File: src/rtl/ta_ldd_pulse.sv
// Laser-diode pulse stage. Each accepted trigger edge waits a programmable
// delay, fires NPULSE drive pulses of PW cycles on a PP-cycle grid, then
// holds off HOLDOFF cycles before re-arming. Trigger edges arriving while
// busy are dropped and latched into a sticky overrun flag.
//
// Handshake: lddr_rdy high means the block is IDLE and the next rising edge
// of ldd_trig is accepted on that cycle; lddr_rdy drops the cycle after an
// accept and returns on the first IDLE cycle after the hold-off window.
module ta_ldd_pulse #(
  parameter int DLY_W   = 8,
  parameter int PW      = 25,
  parameter int PP      = 250,
  parameter int NPULSE  = 4,
  parameter int HOLDOFF = 500,
  parameter int CNT_W   = 4
) (
  input  logic             clk250,
  input  logic             rst,
  input  logic             ldd_trig,
  input  logic [DLY_W-1:0] ldd_dly,
  output logic             lddr_rdy,
  output logic             ldd_out,
  output logic             ldd_busy,
  output logic [CNT_W-1:0] pulse_cnt,
  input  logic             err_clr,
  output logic             ovr_err
);

  // One shared down-counter serves every timed state, so it must hold the
  // longest load value of any of them.
  localparam int MAX_A = (PP > HOLDOFF) ? PP : HOLDOFF;
  localparam int MAX_C = (MAX_A > (1 << DLY_W)) ? MAX_A : (1 << DLY_W);
  localparam int TW    = $clog2(MAX_C + 1);

  localparam logic [TW-1:0]    HI_LD = TW'(PW - 1);
  localparam logic [TW-1:0]    LO_LD = TW'(PP - PW - 1);
  localparam logic [TW-1:0]    HO_LD = TW'(HOLDOFF - 1);
  localparam logic [CNT_W-1:0] NP    = CNT_W'(NPULSE);

  typedef enum logic [2:0] {
    S_IDLE     = 3'd0,
    S_DELAY    = 3'd1,
    S_PULSE_HI = 3'd2,
    S_PULSE_LO = 3'd3,
    S_HOLD     = 3'd4
  } state_e;

  state_e           state_q, state_d;
  logic [TW-1:0]    tmr_q, tmr_d;
  logic [CNT_W-1:0] pulse_cnt_q, pulse_cnt_d;
  logic             trig_d_q, trig_d_d;
  logic             ldd_out_q, ldd_out_d;
  logic             lddr_rdy_q, lddr_rdy_d;
  logic             ldd_busy_q, ldd_busy_d;
  logic             ovr_err_q, ovr_err_d;
  logic             trig_edge;

  // Next-state, timer, pulse count, overrun flag and registered outputs.
  always_comb begin
    state_d     = state_q;
    tmr_d       = tmr_q;
    pulse_cnt_d = pulse_cnt_q;
    trig_d_d    = ldd_trig;
    ovr_err_d   = ovr_err_q;
    trig_edge   = ldd_trig & ~trig_d_q;

    case (state_q)
      S_IDLE: begin
        if (trig_edge) begin
          if (ldd_dly == '0) begin
            // Zero delay: first pulse starts the cycle after accept.
            state_d     = S_PULSE_HI;
            tmr_d       = HI_LD;
            pulse_cnt_d = CNT_W'(1);
          end else begin
            state_d     = S_DELAY;
            tmr_d       = TW'(ldd_dly) - TW'(1);
            pulse_cnt_d = '0;
          end
        end
      end
      S_DELAY: begin
        if (tmr_q == '0) begin
          state_d     = S_PULSE_HI;
          tmr_d       = HI_LD;
          pulse_cnt_d = pulse_cnt_q + CNT_W'(1);
        end else begin
          tmr_d = tmr_q - TW'(1);
        end
      end
      S_PULSE_HI: begin
        if (tmr_q == '0) begin
          if (pulse_cnt_q == NP) begin
            state_d = S_HOLD;
            tmr_d   = HO_LD;
          end else begin
            state_d = S_PULSE_LO;
            tmr_d   = LO_LD;
          end
        end else begin
          tmr_d = tmr_q - TW'(1);
        end
      end
      S_PULSE_LO: begin
        if (tmr_q == '0) begin
          state_d     = S_PULSE_HI;
          tmr_d       = HI_LD;
          pulse_cnt_d = pulse_cnt_q + CNT_W'(1);
        end else begin
          tmr_d = tmr_q - TW'(1);
        end
      end
      S_HOLD: begin
        if (tmr_q == '0) begin
          state_d = S_IDLE;
        end else begin
          tmr_d = tmr_q - TW'(1);
        end
      end
      default: begin
        state_d = S_IDLE;
        tmr_d   = '0;
      end
    endcase

    // A dropped edge sets the flag even if a clear arrives the same cycle.
    if (trig_edge && (state_q != S_IDLE)) begin
      ovr_err_d = 1'b1;
    end else if (err_clr) begin
      ovr_err_d = 1'b0;
    end

    // Outputs are registered copies of the state being entered.
    ldd_out_d  = (state_d == S_PULSE_HI);
    lddr_rdy_d = (state_d == S_IDLE);
    ldd_busy_d = (state_d != S_IDLE);
  end

  // State and output registers; reset forces the drive low immediately.
  always_ff @(posedge clk250 or negedge rst) begin
    if (!rst) begin
      state_q     <= S_IDLE;
      tmr_q       <= '0;
      pulse_cnt_q <= '0;
      trig_d_q    <= 1'b0;
      ldd_out_q   <= 1'b0;
      lddr_rdy_q  <= 1'b1;
      ldd_busy_q  <= 1'b0;
      ovr_err_q   <= 1'b0;
    end else begin
      state_q     <= state_d;
      tmr_q       <= tmr_d;
      pulse_cnt_q <= pulse_cnt_d;
      trig_d_q    <= trig_d_d;
      ldd_out_q   <= ldd_out_d;
      lddr_rdy_q  <= lddr_rdy_d;
      ldd_busy_q  <= ldd_busy_d;
      ovr_err_q   <= ovr_err_d;
    end
  end

  assign ldd_out   = ldd_out_q;
  assign lddr_rdy  = lddr_rdy_q;
  assign ldd_busy  = ldd_busy_q;
  assign pulse_cnt = pulse_cnt_q;
  assign ovr_err   = ovr_err_q;

endmodule

File: config.mk
export PLATFORM = asap7
export DESIGN_NAME = ta_ldd_pulse
export DESIGN_NICKNAME = d
export VERILOG_FILES = /design/src/rtl/ta_ldd_pulse.sv
export SDC_FILE = /design/constraint.sdc
export NUM_CORES = 1
export LEC_CHECK = 0
export BUFFER_PORTS_ARGS = -buffer_cell BUFx4_ASAP7_75t_R
export CAP_MARGIN = 10
export CORE_MARGIN = 2
export CORE_UTILIZATION = 62
export CORNER = BC
export DETAILED_ROUTE_END_ITERATION = 10
export MAX_ROUTING_LAYER = M5
export PLACE_DENSITY = 0.86
export SETUP_SLACK_MARGIN = 40.0
export SLEW_MARGIN = 0
export SYNTH_ARGS = -nofsm -noshare
export SYNTH_HDL_FRONTEND = slang
export SYNTH_SLANG_ARGS = --single-unit
File: constraint.sdc
# times in ps, capacitances in fF
create_clock -name clk250 -period 340 [get_ports clk250]
set_input_delay 85 -clock clk250 [delete_from_list [all_inputs] [get_ports clk250]]
set_output_delay 85 -clock clk250 [all_outputs]
set_load 2 [all_outputs]
# ---- After elaboration in Yosys (flattened, before gate mapping)
# Index checks and enable logic that the tools add are counted.
dict set report totals {
  register_bits 21
  output_inout_bits 8
  in_bits 12
  word_cells 54
}
dict set report classes {
  n_reduce_logical 12
  n_addsub 3
  n_bitwise 2
  eq_ne 9
  muxes 20
}
# operator count
set ops {}
lappend ops {{$mux 9} 6}
lappend ops {{$pmux 9 s4} 1}
lappend ops {{$mux 3} 5}
lappend ops {{$pmux 3 s4} 1}
lappend ops {{$eq 3x2->1 const B} 3}
lappend ops {{$logic_not 9->1} 1}
lappend ops {{$sub 8x1->9 const B} 1}
lappend ops {{$sub 9x1->9 const B} 1}
lappend ops {{$logic_not 8->1} 1}
lappend ops {{$mux 4} 2}
lappend ops {{$pmux 4 s2} 1}
lappend ops {{$logic_not 3->1} 2}
lappend ops {{$reduce_bool 3->1} 2}
lappend ops {{$add 4x1->4 const B} 1}
lappend ops {{$eq 4x3->1 const B} 1}
lappend ops {{$ne 2x2->1 const B} 2}
lappend ops {{$reduce_bool 2->1} 2}
lappend ops {{$eq 3x1->1 const B} 1}
lappend ops {{$eq 3x3->1 const B} 1}
lappend ops {{$mux 1} 3}
lappend ops {{$reduce_and 3->1} 1}
lappend ops {{$mux 2} 1}
lappend ops {{$ne 2x1->1 const B} 1}
lappend ops {{$reduce_and 2->1} 1}
lappend ops {{4 further kinds} 4}

# ---- Depth between registers and ports, before layout
# Gate-level depths: netlist (run 1).
dict set report depth {
  word_depth 5
  ltp_mapped 8
  mapped_depth_nobuf 6
}

# ---- Least setup slack after synthesis (run 1)
# Ideal clock, no wire load.
dict set report synth_path {
  path_kind {input port to flip-flop}
  from {input port ldd_dly[3]}
  to {register ldd_busy_q, in the netlist ldd_busy}
  setup_ps 5.6
  required_time_ps 334.4
  path_slack_ps 109.3
  path_buffers 1
  path_stages 6
  arrival_ps 225.0
  path_cell_list {OR4x1 OR2x4 AND2x2 OR3x1 BUFx4f OR3x2}
}
dict set report synth_via {
  elab_chain_cells 5
}
# item line_no
set synth_lines {}
lappend synth_lines {{from (decl)} 20} ;# input logic [DLY_W-1:0] ldd_dly,
lappend synth_lines {{$logic_not 8->1} 70} ;# if (ldd_dly == '0) begin
lappend synth_lines {{$mux 2} 70}
lappend synth_lines {{$mux 3} 69} ;# if (trig_edge) begin
lappend synth_lines {{$pmux 3 s4} 67} ;# case (state_q)
lappend synth_lines {{net state_d[0]} 48} ;# state_e state_q, state_d;
lappend synth_lines {{$reduce_bool 3->1} 136} ;# ldd_busy_d = (state_d != S_IDLE);
lappend synth_lines {{net ldd_busy_d} 54} ;# logic ldd_busy_q, ldd_busy_d;
lappend synth_lines {{to (signal assigned)} 157} ;# ldd_busy_q <= ldd_busy_d;
lappend synth_lines {{to (decl)} 54}
# The timed path passes the listed nets, and every way through them passes these cells.
# A chain may end at the register's enable or synchronous reset.

# ---- Final worst setup path (run 1)
dict set report layout_path {
  from {register tmr_q[0]}
  to {register tmr_q[0]}
}
dict set report layout_via {
  elab_chain_cells 3
  word_cells_on_any_way 8
  classes_between {add/sub: 1; eq/ne: 1; mux: 4; reduce/logical: 2}
}
# item line_no
set layout_lines {}
lappend layout_lines {{from (decl)} 49} ;# logic [TW-1:0] tmr_q, tmr_d;
lappend layout_lines {{from (signal assigned)} 152} ;# tmr_q <= tmr_d;
lappend layout_lines {{$sub 9x1->9 or $logic_not 9->1 (tied branches)} --}
lappend layout_lines {{$mux 9 (tied with other cells)} 92} ;# if (tmr_q == '0) begin
lappend layout_lines {{$pmux 9 s4 or $reduce_and 2->1 (tied branches)} --}
# Several ways; a longest one is shown, not always the timed one. The select of a mux whose other input is x is not followed.

==> metrics.cfg, run 1 <==
[job]
maxCapViolCount=0

[power]
p_per_area_nw_per_um2=21500
leakage_nw=12.7
power_mw=0.533
ir_worst_vdd_mv=12.9

[cells_and_area]
diodes=0
stdcell_count=229
layout.nets=202
synthToLayoutAreaGrowth_pct=17.4
n_fill_cell=158
utilization=0.800
drive_gt1_frac=0.323
multi_input_area_um2=11.3
regArea_um2=7.96

[clock_network]
cts_setup_buffers=0
htree_num_levels=1
clock_path_buffers=2
clk_pin_slew_ps=26
clock_latency_ps=36
cts_resized=0
ctsHoldBuffers=0
clockRootBuffer=BUFx2
numCtsBuffers=3
cts_sinks=21
cts_tree=done

[timing]
skew_ps=3.67
layout_setup_ws_ps=111
hold_viol=0
fin_setup_tns_ps=0
max_slew_margin=0.786
max_freq_ghz=4.37
finalSetupViolations=0
worst_pin_slew_ps=68.4
min_period_ps=229
period_share=0.673
maxSlewViolCount=0
rsz0062_at_grt=no

[detailed_routing]
wl_um=397
wl_per_cell_um=1.73
via_per_inst=6.69
drcViolationCount=0
wl_m2_um=133
drtPass1Iterations=2
maxUsedRoutingLayer=M5
ant_nets=0
routed-wl-m4_um=52
vias=1532
drt_iter0_drc=52
wl_m3_um=204

[critical_path]
cp-end-kind=flip-flop
critPathLaunchType=flip-flop
required_ps=364
arrival_ps=253
critPathKind=reg2reg
critPathMaxFanout=8

[floorplanning]
ios=20
initial_core_util=0.681
dieArea_um2=96.6
die_h_um=9.83
fp.dieW_um=9.83
coreArea_um2=30.9
placementRows=20

[global_route]
grt.total_usage=0.0652
grt_pass1_vias=1462
grt_max_degree=22
grt_first_pass_wirelength_um=657
gr-total-overflow=0

[place]
dp_cells=225
portBuffers=19
dpl.hpwl_um=329
gp_congestion=0.554
pre_cts_slack_ps=88.3

[logic_synthesis]
yosys_warnings=1
synth_common_cells=DFFASRHQNx1, INVx1, AO21x1
ys.flop_type=DFFASRHQNx1
yosysTopAreaCellShare=0.378
async_flop_share=1.00
syn_area_um2=21.1
yosysUniqueCellTypes=40
yosysMostFrequentCell=DFFASRHQNx1
synth_area_leader_cell=DFFASRHQNx1
synth_seq_area_share=0.378
synth_cells=152
synthTopCellsByArea=DFFASRHQNx1, AO21x1, NAND2x1
avgSynthCellArea_um2=0.139
ys_ff_latch=21

[min_path]
worstHoldPathType=reg2reg

[run_status]
outcome=finished, final reports clean

worst max-delay path: stages, from the launching register on:
cell and delay, ps:
DFFASRHQNx1 65, AND4x2 38, AND3x1 39, OAI21x1 24, OA211x2 38, AOI22x1 10
routing by layer:
metal | vias up | global-route usage
M2 | 821 | 0.103
M5 | 0 | 0.0105
M6 | 0 | -
M4 | 10 | 0.0219
M1 | 587 | -
M7 | - | -
M3 | 114 | 0.107
cell usage in the layout (no fill, tap or decap), types with 6 or more instances in the layout:
master / n
NOR2x1: 7
NAND2x1: 10
BUFx4: 19
AND3x1: 7
INVx1: 19
AO21x1: 15
TIEHIx1: 21
AND2x2: 8
DFFASRHQNx1: 21
OA21x2: 6
worst paths after layout:
| path | startpoint | to | slack, ps | cells past startpoint |
|---|---|---|---|---|
| max in group asynchronous | rst | lddr_rdy | 262 | 1 |
| min reg2reg | ovr_err | ovr_err | 48 | 2 |
| max reg2reg | tmr_q[0] | tmr_q[0] | 111 | 5 |
| max | tmr_q[0] | tmr_q[0] | 111 | 5 |
| min in group asynchronous | rst | pulse_cnt[3] | 53 | 1 |
| min | ovr_err | ovr_err | 48 | 2 |
power by group:
group | switching (mW) | internal (mW) | total (mW)
registers | 0.0397 | 0.134 | 0.173
clock network | 0.0289 | 0.0319 | 0.0609
logic | 0.147 | 0.151 | 0.298
flip-flops by register name (all words and copies together), names as in the netlist:
signal,count
pulse_cnt,4
trig_d_q,1
lddr_rdy,1
ldd_busy,1
ovr_err,1
state_q,3
tmr_q,9
ldd_out,1
per-stage QoR:
step	hold slack [ps]	instance area, um2
after floorplan	42.5	21.9
after global placement	46.1	24.3
after detailed placement	46.9	24.3
after CTS	47.6	24.7
after global routing	48.9	24.7
final	48.1	24.7
cells by family after synthesis:
kind of cell | Yosys count | synth area share
AO/OA/AOI/OAI | 46 | 0.247
XOR/XNOR | 5 | 0.0381
buffers and inverters | 27 | 0.0817
flip-flops | 21 | 0.378
other | 1 | 0.00208
AND/OR/NAND/NOR | 52 | 0.253
final cells by class:
class	instances	area share
clock buffer	4	0.0183
inverter	21	0.0389
multi-input combinational	103	0.458
sequential	21	0.322
tap	40	0.0472
tie	21	0.0371
timing repair buffer	19	0.0784
No activity file was read; power rests on OpenSTA's default activity.
==> inputs of run 2 (changes only) <==
- CORE_UTILIZATION: 62 -> 58
- PLACE_DENSITY: 0.86 -> 0.81
- clock period: 340 -> 230 ps (I/O delays scaled with it)
==> run 2 against run 1 <==
Global-route usage is 0.69 points higher. Routed wire length is 16% higher. First-iteration DRC count is 38% lower. Via count is 8.2% higher. Clock power is 7.9% higher. Maximum frequency is 18% higher. Non-clock buffer count is 23 higher. Worst hold slack worse by 23 ps. Largest power group unchanged. Power is 62% higher. Critical path depth stayed put. Flip-flop and latch count stayed put. Critical endpoint is now pulse_cnt[3]. Sequential share of layout area is 2.9 points lower.
==> metrics.cfg, run 2 (synthesized netlist as in run 1, its figures left out) <==
[critical_path]
crit_end=pulse_cnt[3]
critPathLaunch=tmr_q[7]
cp-end-kind=flip-flop
reg2reg_slack_ps=35  ; -76 ps
reg2regPathDepth=5  ; unchanged
slowest_stage=DFFASRHQNx1
arrival_ps=219  ; -33 ps
critPathLaunchType=flip-flop
regToRegEndpoint=pulse_cnt[3]
path_buf_inv=0  ; unchanged
cp_num_cells=5  ; unchanged
required_ps=255  ; -109 ps
crit_chain=AND4x2 -> AND5x2 -> AND4x1 -> XNOR2x2 -> NOR2x1
r2r-start=tmr_q[7]
critPathKind=reg2reg
critical_path.top_delay_family=simple AND/OR/NAND/NOR gates
critPathMaxFanout=5  ; -3
slowest_delay_ps=50  ; -15 ps

[clock_network]
clock_latency_ps=35  ; about the same
ctsHoldBuffers=0  ; unchanged
numCtsBuffers=3  ; unchanged
htree_num_levels=1  ; unchanged
clockRootBuffer=BUFx2
cts_tree=done
cts_sinks=21  ; unchanged
clock_path_buffers=2  ; unchanged
clk_pin_slew_ps=26  ; about the same

[run_status]
outcome=finished, final reports clean

[global_route]
grt-busiest-layer=M2
gr-total-overflow=0  ; unchanged
grt_max_degree=22  ; unchanged
m2_usage=0.119  ; +0.0154
grtUsagem3=0.118  ; +0.0116
grt.total_usage=0.0721  ; +0.00690
grt_pass1_vias=1523  ; +4.2%
global_route.usage.m4=0.0134  ; -0.00850
grt_first_pass_wirelength_um=722  ; +9.9%

[power]
power_mw=0.864  ; +62%
power_frac_comb=0.656  ; +0.096
p_clk_frac=0.076  ; -0.038
p_int_mw=0.516  ; +63%
p_per_area_nw_per_um2=31800  ; +48%
ir_worst_vdd_mv=10.3  ; -21%
leakage_nw=15.5  ; +22%
pwr-share-seq=0.268  ; -0.058
power_switching_mw=0.348  ; +61%
switching_share=0.403  ; -0.00235

[timing]
fin_setup_tns_ps=0  ; unchanged
max_freq_ghz=5.14  ; +18%
finalSetupViolations=0  ; unchanged
hold_viol=0  ; unchanged
min_period_ps=195  ; -34.2 ps
period_share=0.846  ; +0.173
rsz0062_at_grt=yes
max_slew_margin=0.850  ; +0.0637
maxSlewViolCount=0  ; unchanged
skew_ps=2.69  ; -0.974 ps
worst_pin_slew_ps=48.0  ; -20.4 ps

[cells_and_area]
mostFrequentLayoutCell=BUFx3
synthToLayoutAreaGrowth_pct=29.1
top_register=tmr_q
final_cell_mix=BUFx3, DFFASRHQNx1, TIEHIx1
layout.nets=225  ; +11%
diodes=0  ; unchanged
n_fill_cell=151  ; -4.4%
stdcell_count=254  ; +11%
utilization=0.807  ; +0.00693
largest_reg_flops=9  ; unchanged
drive_gt1_frac=0.429  ; +0.106
final_area_um2=27.2  ; +9.9%

[min_path]
worstHoldPathType=in2async

[floorplanning]
initial_core_util=0.625  ; -0.0560
fp.dieW_um=10.0  ; +2.0%
placementRows=21  ; +5.0%
die_h_um=10.0  ; +2.0%
dieArea_um2=100  ; +4.1%
ios=20  ; unchanged
coreArea_um2=33.7  ; +9.0%

[detailed_routing]
wl_per_cell_um=1.81  ; +4.2%
drt_iter0_drc=32  ; -38%
drcViolationCount=0  ; unchanged
drtPass1Iterations=2  ; unchanged
wl_um=459  ; +16%
ant_nets=0  ; unchanged
vias=1658  ; +8.2%
via_per_inst=6.53  ; -2.4%

[place]
placed_cell_area_um2=24.8  ; +2.2%
dpl.hpwl_um=327  ; -0.64%
dp_cells=231  ; +2.7%
gp_congestion=0.557  ; +0.49%
portBuffers=19  ; unchanged

[job]
maxCapViolCount=0  ; unchanged

## run 2: worst reg2reg max path: stages (launching register included)
cell	delay [ps]
DFFASRHQNx1	50
AND4x2	38
AND5x2	38
AND4x1	25
XNOR2x2	26
NOR2x1	7
## run 2: area by class of cell
cell class / count / area (um2) / area share
Multi-Input combinational cell: 103 / 11.8 / 0.435
Sequential cell: 21 / 7.96 / 0.293
Timing Repair Buffer: 42 / 4.01 / 0.148
Tap cell: 42 / 1.22 / 0.0451
Inverter: 21 / 0.962 / 0.0354
Tie cell: 21 / 0.919 / 0.0338
Clock buffer: 4 / 0.292 / 0.0107
## run 2: per-stage QoR
step                hold WS [ps]  setup WS [ps]
floorplan                   31.7           30.9
global placement            44.8           10.5
detailed placement          46.0           7.64
CTS                         24.3           34.4
global route                23.1           32.1
finish                      24.8           35.4
## run 2: how the worst min path moves through the flow
stage	startpoint	end	slack, ps
after CTS	ldd_trig	trig_d_q	24
final	rst	pulse_cnt[2]	25
after detailed placement	tmr_q[3]	tmr_q[3]	46
after global routing	ldd_trig	trig_d_q	23
after global placement	tmr_q[3]	tmr_q[3]	45
after floorplan	rst	lddr_rdy	32
## run 2: layer usage
| layer | wire, um | vias to the layer above |
|---|---|---|
| M1 | - | 632 |
| M2 | 160 | 915 |
| M3 | 240 | 98 |
| M4 | 44 | 13 |
| M5 | 13 | 0 |
| M6 | 0 | 0 |
| M7 | 0 | - |
## run 2: repair_timing
item,CTS,global route
setup buffers,12,7
endpoints found under the setup margin,17,14
gates resized for setup,6,2
pin swaps,10,12
## run 2: power groups by stage
stage	clock (mW)	sequential, mW	combinational [mW]
after floorplan	0	0.244	0.397
after global placement	0	0.247	0.459
after detailed placement	0	0.248	0.464
after CTS	0.0664	0.235	0.524
after global routing	0.0692	0.233	0.587
final	0.0657	0.232	0.567
==> inputs of run 3 (changes only) <==
- clock period: 230 -> 186 ps (I/O delays scaled with it)
==> run 3 against run 2 <==
The run now ends with negative setup slack unresolved. Flip-flop and latch count unchanged. Critical endpoint is now tmr_q[6]. Worst hold slack worse by 14 ps. Die area did not move. Routed wire length grew 8.7%. Non-clock buffer count is 23 higher. Clock power up 75%. Core utilization rose by 7.4 points. Combinational power grew 38%. Final cell count rose by 9.1%. Sequential power rose by 25%. Worst setup slack lost 44 ps.
==> metrics.cfg, run 3 (synthesized netlist as in run 1, its figures left out) <==
[clock_network]
clock_path_buffers=2  ; unchanged
cts_sinks=21  ; unchanged
htree_num_levels=1  ; unchanged
cts_tree=done
numCtsBuffers=3  ; unchanged
ctsHoldBuffers=0  ; unchanged
clock_latency_ps=36  ; about the same
clk_pin_slew_ps=28  ; +2 ps
clockRootBuffer=BUFx2

[job]
maxCapViolCount=0  ; unchanged

[critical_path]
crit_chain=AND4x2 -> BUFx6f -> NAND3x2 -> AO221x2 -> AO33x2 -> AO22x2
crit_end=tmr_q[6]
regToRegEndpoint=tmr_q[6]
critPathKind=reg2reg
r2r-start=tmr_q[4]
reg2reg_slack_ps=-8  ; -44 ps
cp_num_cells=6  ; +1
path_buf_inv=1  ; +1
critPathMaxFanout=7  ; +2
critPathLaunch=tmr_q[4]
cp-end-kind=flip-flop
slowest_delay_ps=48  ; -2 ps
reg2regPathDepth=6  ; +1
required_ps=220  ; -34 ps
arrival_ps=229  ; +9 ps
critical_path.top_delay_family=compound AO/OA/AOI/OAI gates
critPathLaunchType=flip-flop
slowest_stage=DFFASRHQNx1

[detailed_routing]
wl_m2_um=160  ; unchanged
maxUsedRoutingLayer=M5
drt_iter0_drc=21  ; -34%
wl_per_cell_um=1.80  ; -0.31%
drcViolationCount=0  ; unchanged
via_per_inst=6.50  ; -0.45%
ant_nets=0  ; unchanged
vias=1800  ; +8.6%
wl_um=499  ; +8.7%
drtPass1Iterations=4  ; +2
routed-wl-m4_um=50  ; +14%
wl_m3_um=276  ; +15%

[timing]
max_slew_margin=0.850  ; about the same
maxSlewViolCount=0  ; unchanged
skew_ps=2.69  ; -0.00114 ps
layout_setup_ws_ps=-8.36  ; -43.7 ps
worst_pin_slew_ps=48.1  ; +0.106 ps
hold_viol=0  ; unchanged
finalSetupViolations=7  ; +7
period_share=1.04  ; +0.199
rsz0062_at_grt=yes
min_period_ps=194  ; -0.260 ps
max_freq_ghz=5.15  ; +0.13%
holdWs_ps=11.1  ; -13.8 ps

[power]
power_mw=1.19  ; +37%
power_frac_comb=0.659  ; +0.003
p_per_area_nw_per_um2=39900  ; +26%
ir_worst_vdd_mv=11.1  ; +7.7%
p_clk_frac=0.097  ; +0.021
pwr-share-seq=0.244  ; -0.024
power_switching_mw=0.455  ; +31%
leakage_nw=18.2  ; +17%
p_int_mw=0.731  ; +42%
switching_share=0.384  ; -0.0192

[cells_and_area]
final_area_um2=29.7  ; +9.2%
diodes=0  ; unchanged
layout.nets=248  ; +10%
mostFrequentLayoutCell=BUFx3
top_register=tmr_q
drive_gt1_frac=0.498  ; +0.0686
largest_reg_flops=9  ; unchanged
synthToLayoutAreaGrowth_pct=41.0
final_cell_mix=BUFx3, DFFASRHQNx1, TIEHIx1
n_fill_cell=137  ; -9.3%

[place]
dpl.hpwl_um=382  ; +17%
placed_cell_area_um2=27.6  ; +11%
pre_cts_slack_ps=-16.2  ; -23.9 ps
portBuffers=19  ; unchanged
gp_congestion=0.533  ; -4.3%

[floorplanning]
coreArea_um2=33.7  ; unchanged
ios=20  ; unchanged
die_h_um=10.0  ; unchanged
dieArea_um2=100  ; unchanged
fp.dieW_um=10.0  ; unchanged
placementRows=21  ; unchanged
initial_core_util=0.625  ; unchanged

[global_route]
grt_max_degree=22  ; unchanged
grt_first_pass_wirelength_um=792  ; +9.7%
grt.total_usage=0.0785  ; +0.00643
grt_pass1_vias=1714  ; +13%
gr-total-overflow=0  ; unchanged

[min_path]
worstHoldPathType=in2async

[run_status]
violations=negative setup slack
outcome=finished, violations left

-- run 3: changes by cell type in the layout (fill, tap and decap cells not counted), sizes merged --
cell and change:
BUF +23
-- run 3: layer usage --
metal  track usage  vias up
M7               -        -
M2           0.118      985
M3           0.141      123
M1               -      678
M5          0.0129        0
M6               -        0
M4          0.0158       14
-- run 3: stage by stage --
stage / utilization / std cells / TNS (ps)
after floorplan: - / 172 / -111
after global placement: 0.820 / 263 / -99.3
after detailed placement: 0.820 / 263 / -119
after CTS: 0.870 / 274 / -34.1
after global routing: 0.881 / 277 / -60.2
final: 0.881 / 277 / -39.2
-- run 3: how the worst min path moves through the flow --
stage	startpoint	endpoint	slack, ps	cells past startpoint
finish	rst	pulse_cnt[1]	11	1
global route	rst	pulse_cnt[1]	12	1
CTS	ldd_trig	trig_d_q	13	1
detailed placement	ovr_err	ovr_err	47	2
global placement	ovr_err	ovr_err	46	2
floorplan	rst	lddr_rdy	21	0
-- run 3: layout make-up --
class / count / area (um2) / area share
multi-input combinational: 103 / 11.7 / 0.394
sequential: 21 / 7.96 / 0.268
timing repair buffer: 65 / 6.43 / 0.217
tap: 42 / 1.22 / 0.0413
inverter: 21 / 0.991 / 0.0334
tie: 21 / 0.919 / 0.0309
clock buffer: 4 / 0.452 / 0.0152
-- run 3: timing repair --
item	in CTS	in global routing
pin swaps	9	12
gates resized for setup	21	2
hold endpoints to repair	0	0
endpoints found under the setup margin	27	27
cloned	0	0
setup buffers	7	3
-- run 3: power by group through the flow --
stage	combinational, mW	clock (mW)	sequential, mW
2_1_floorplan	0.491	0	0.301
3_3_place_gp	0.672	0	0.294
3_5_place_dp	0.682	0	0.294
4_1_cts	0.759	0.114	0.288
5_1_grt	0.809	0.119	0.292
6_report	0.782	0.115	0.289
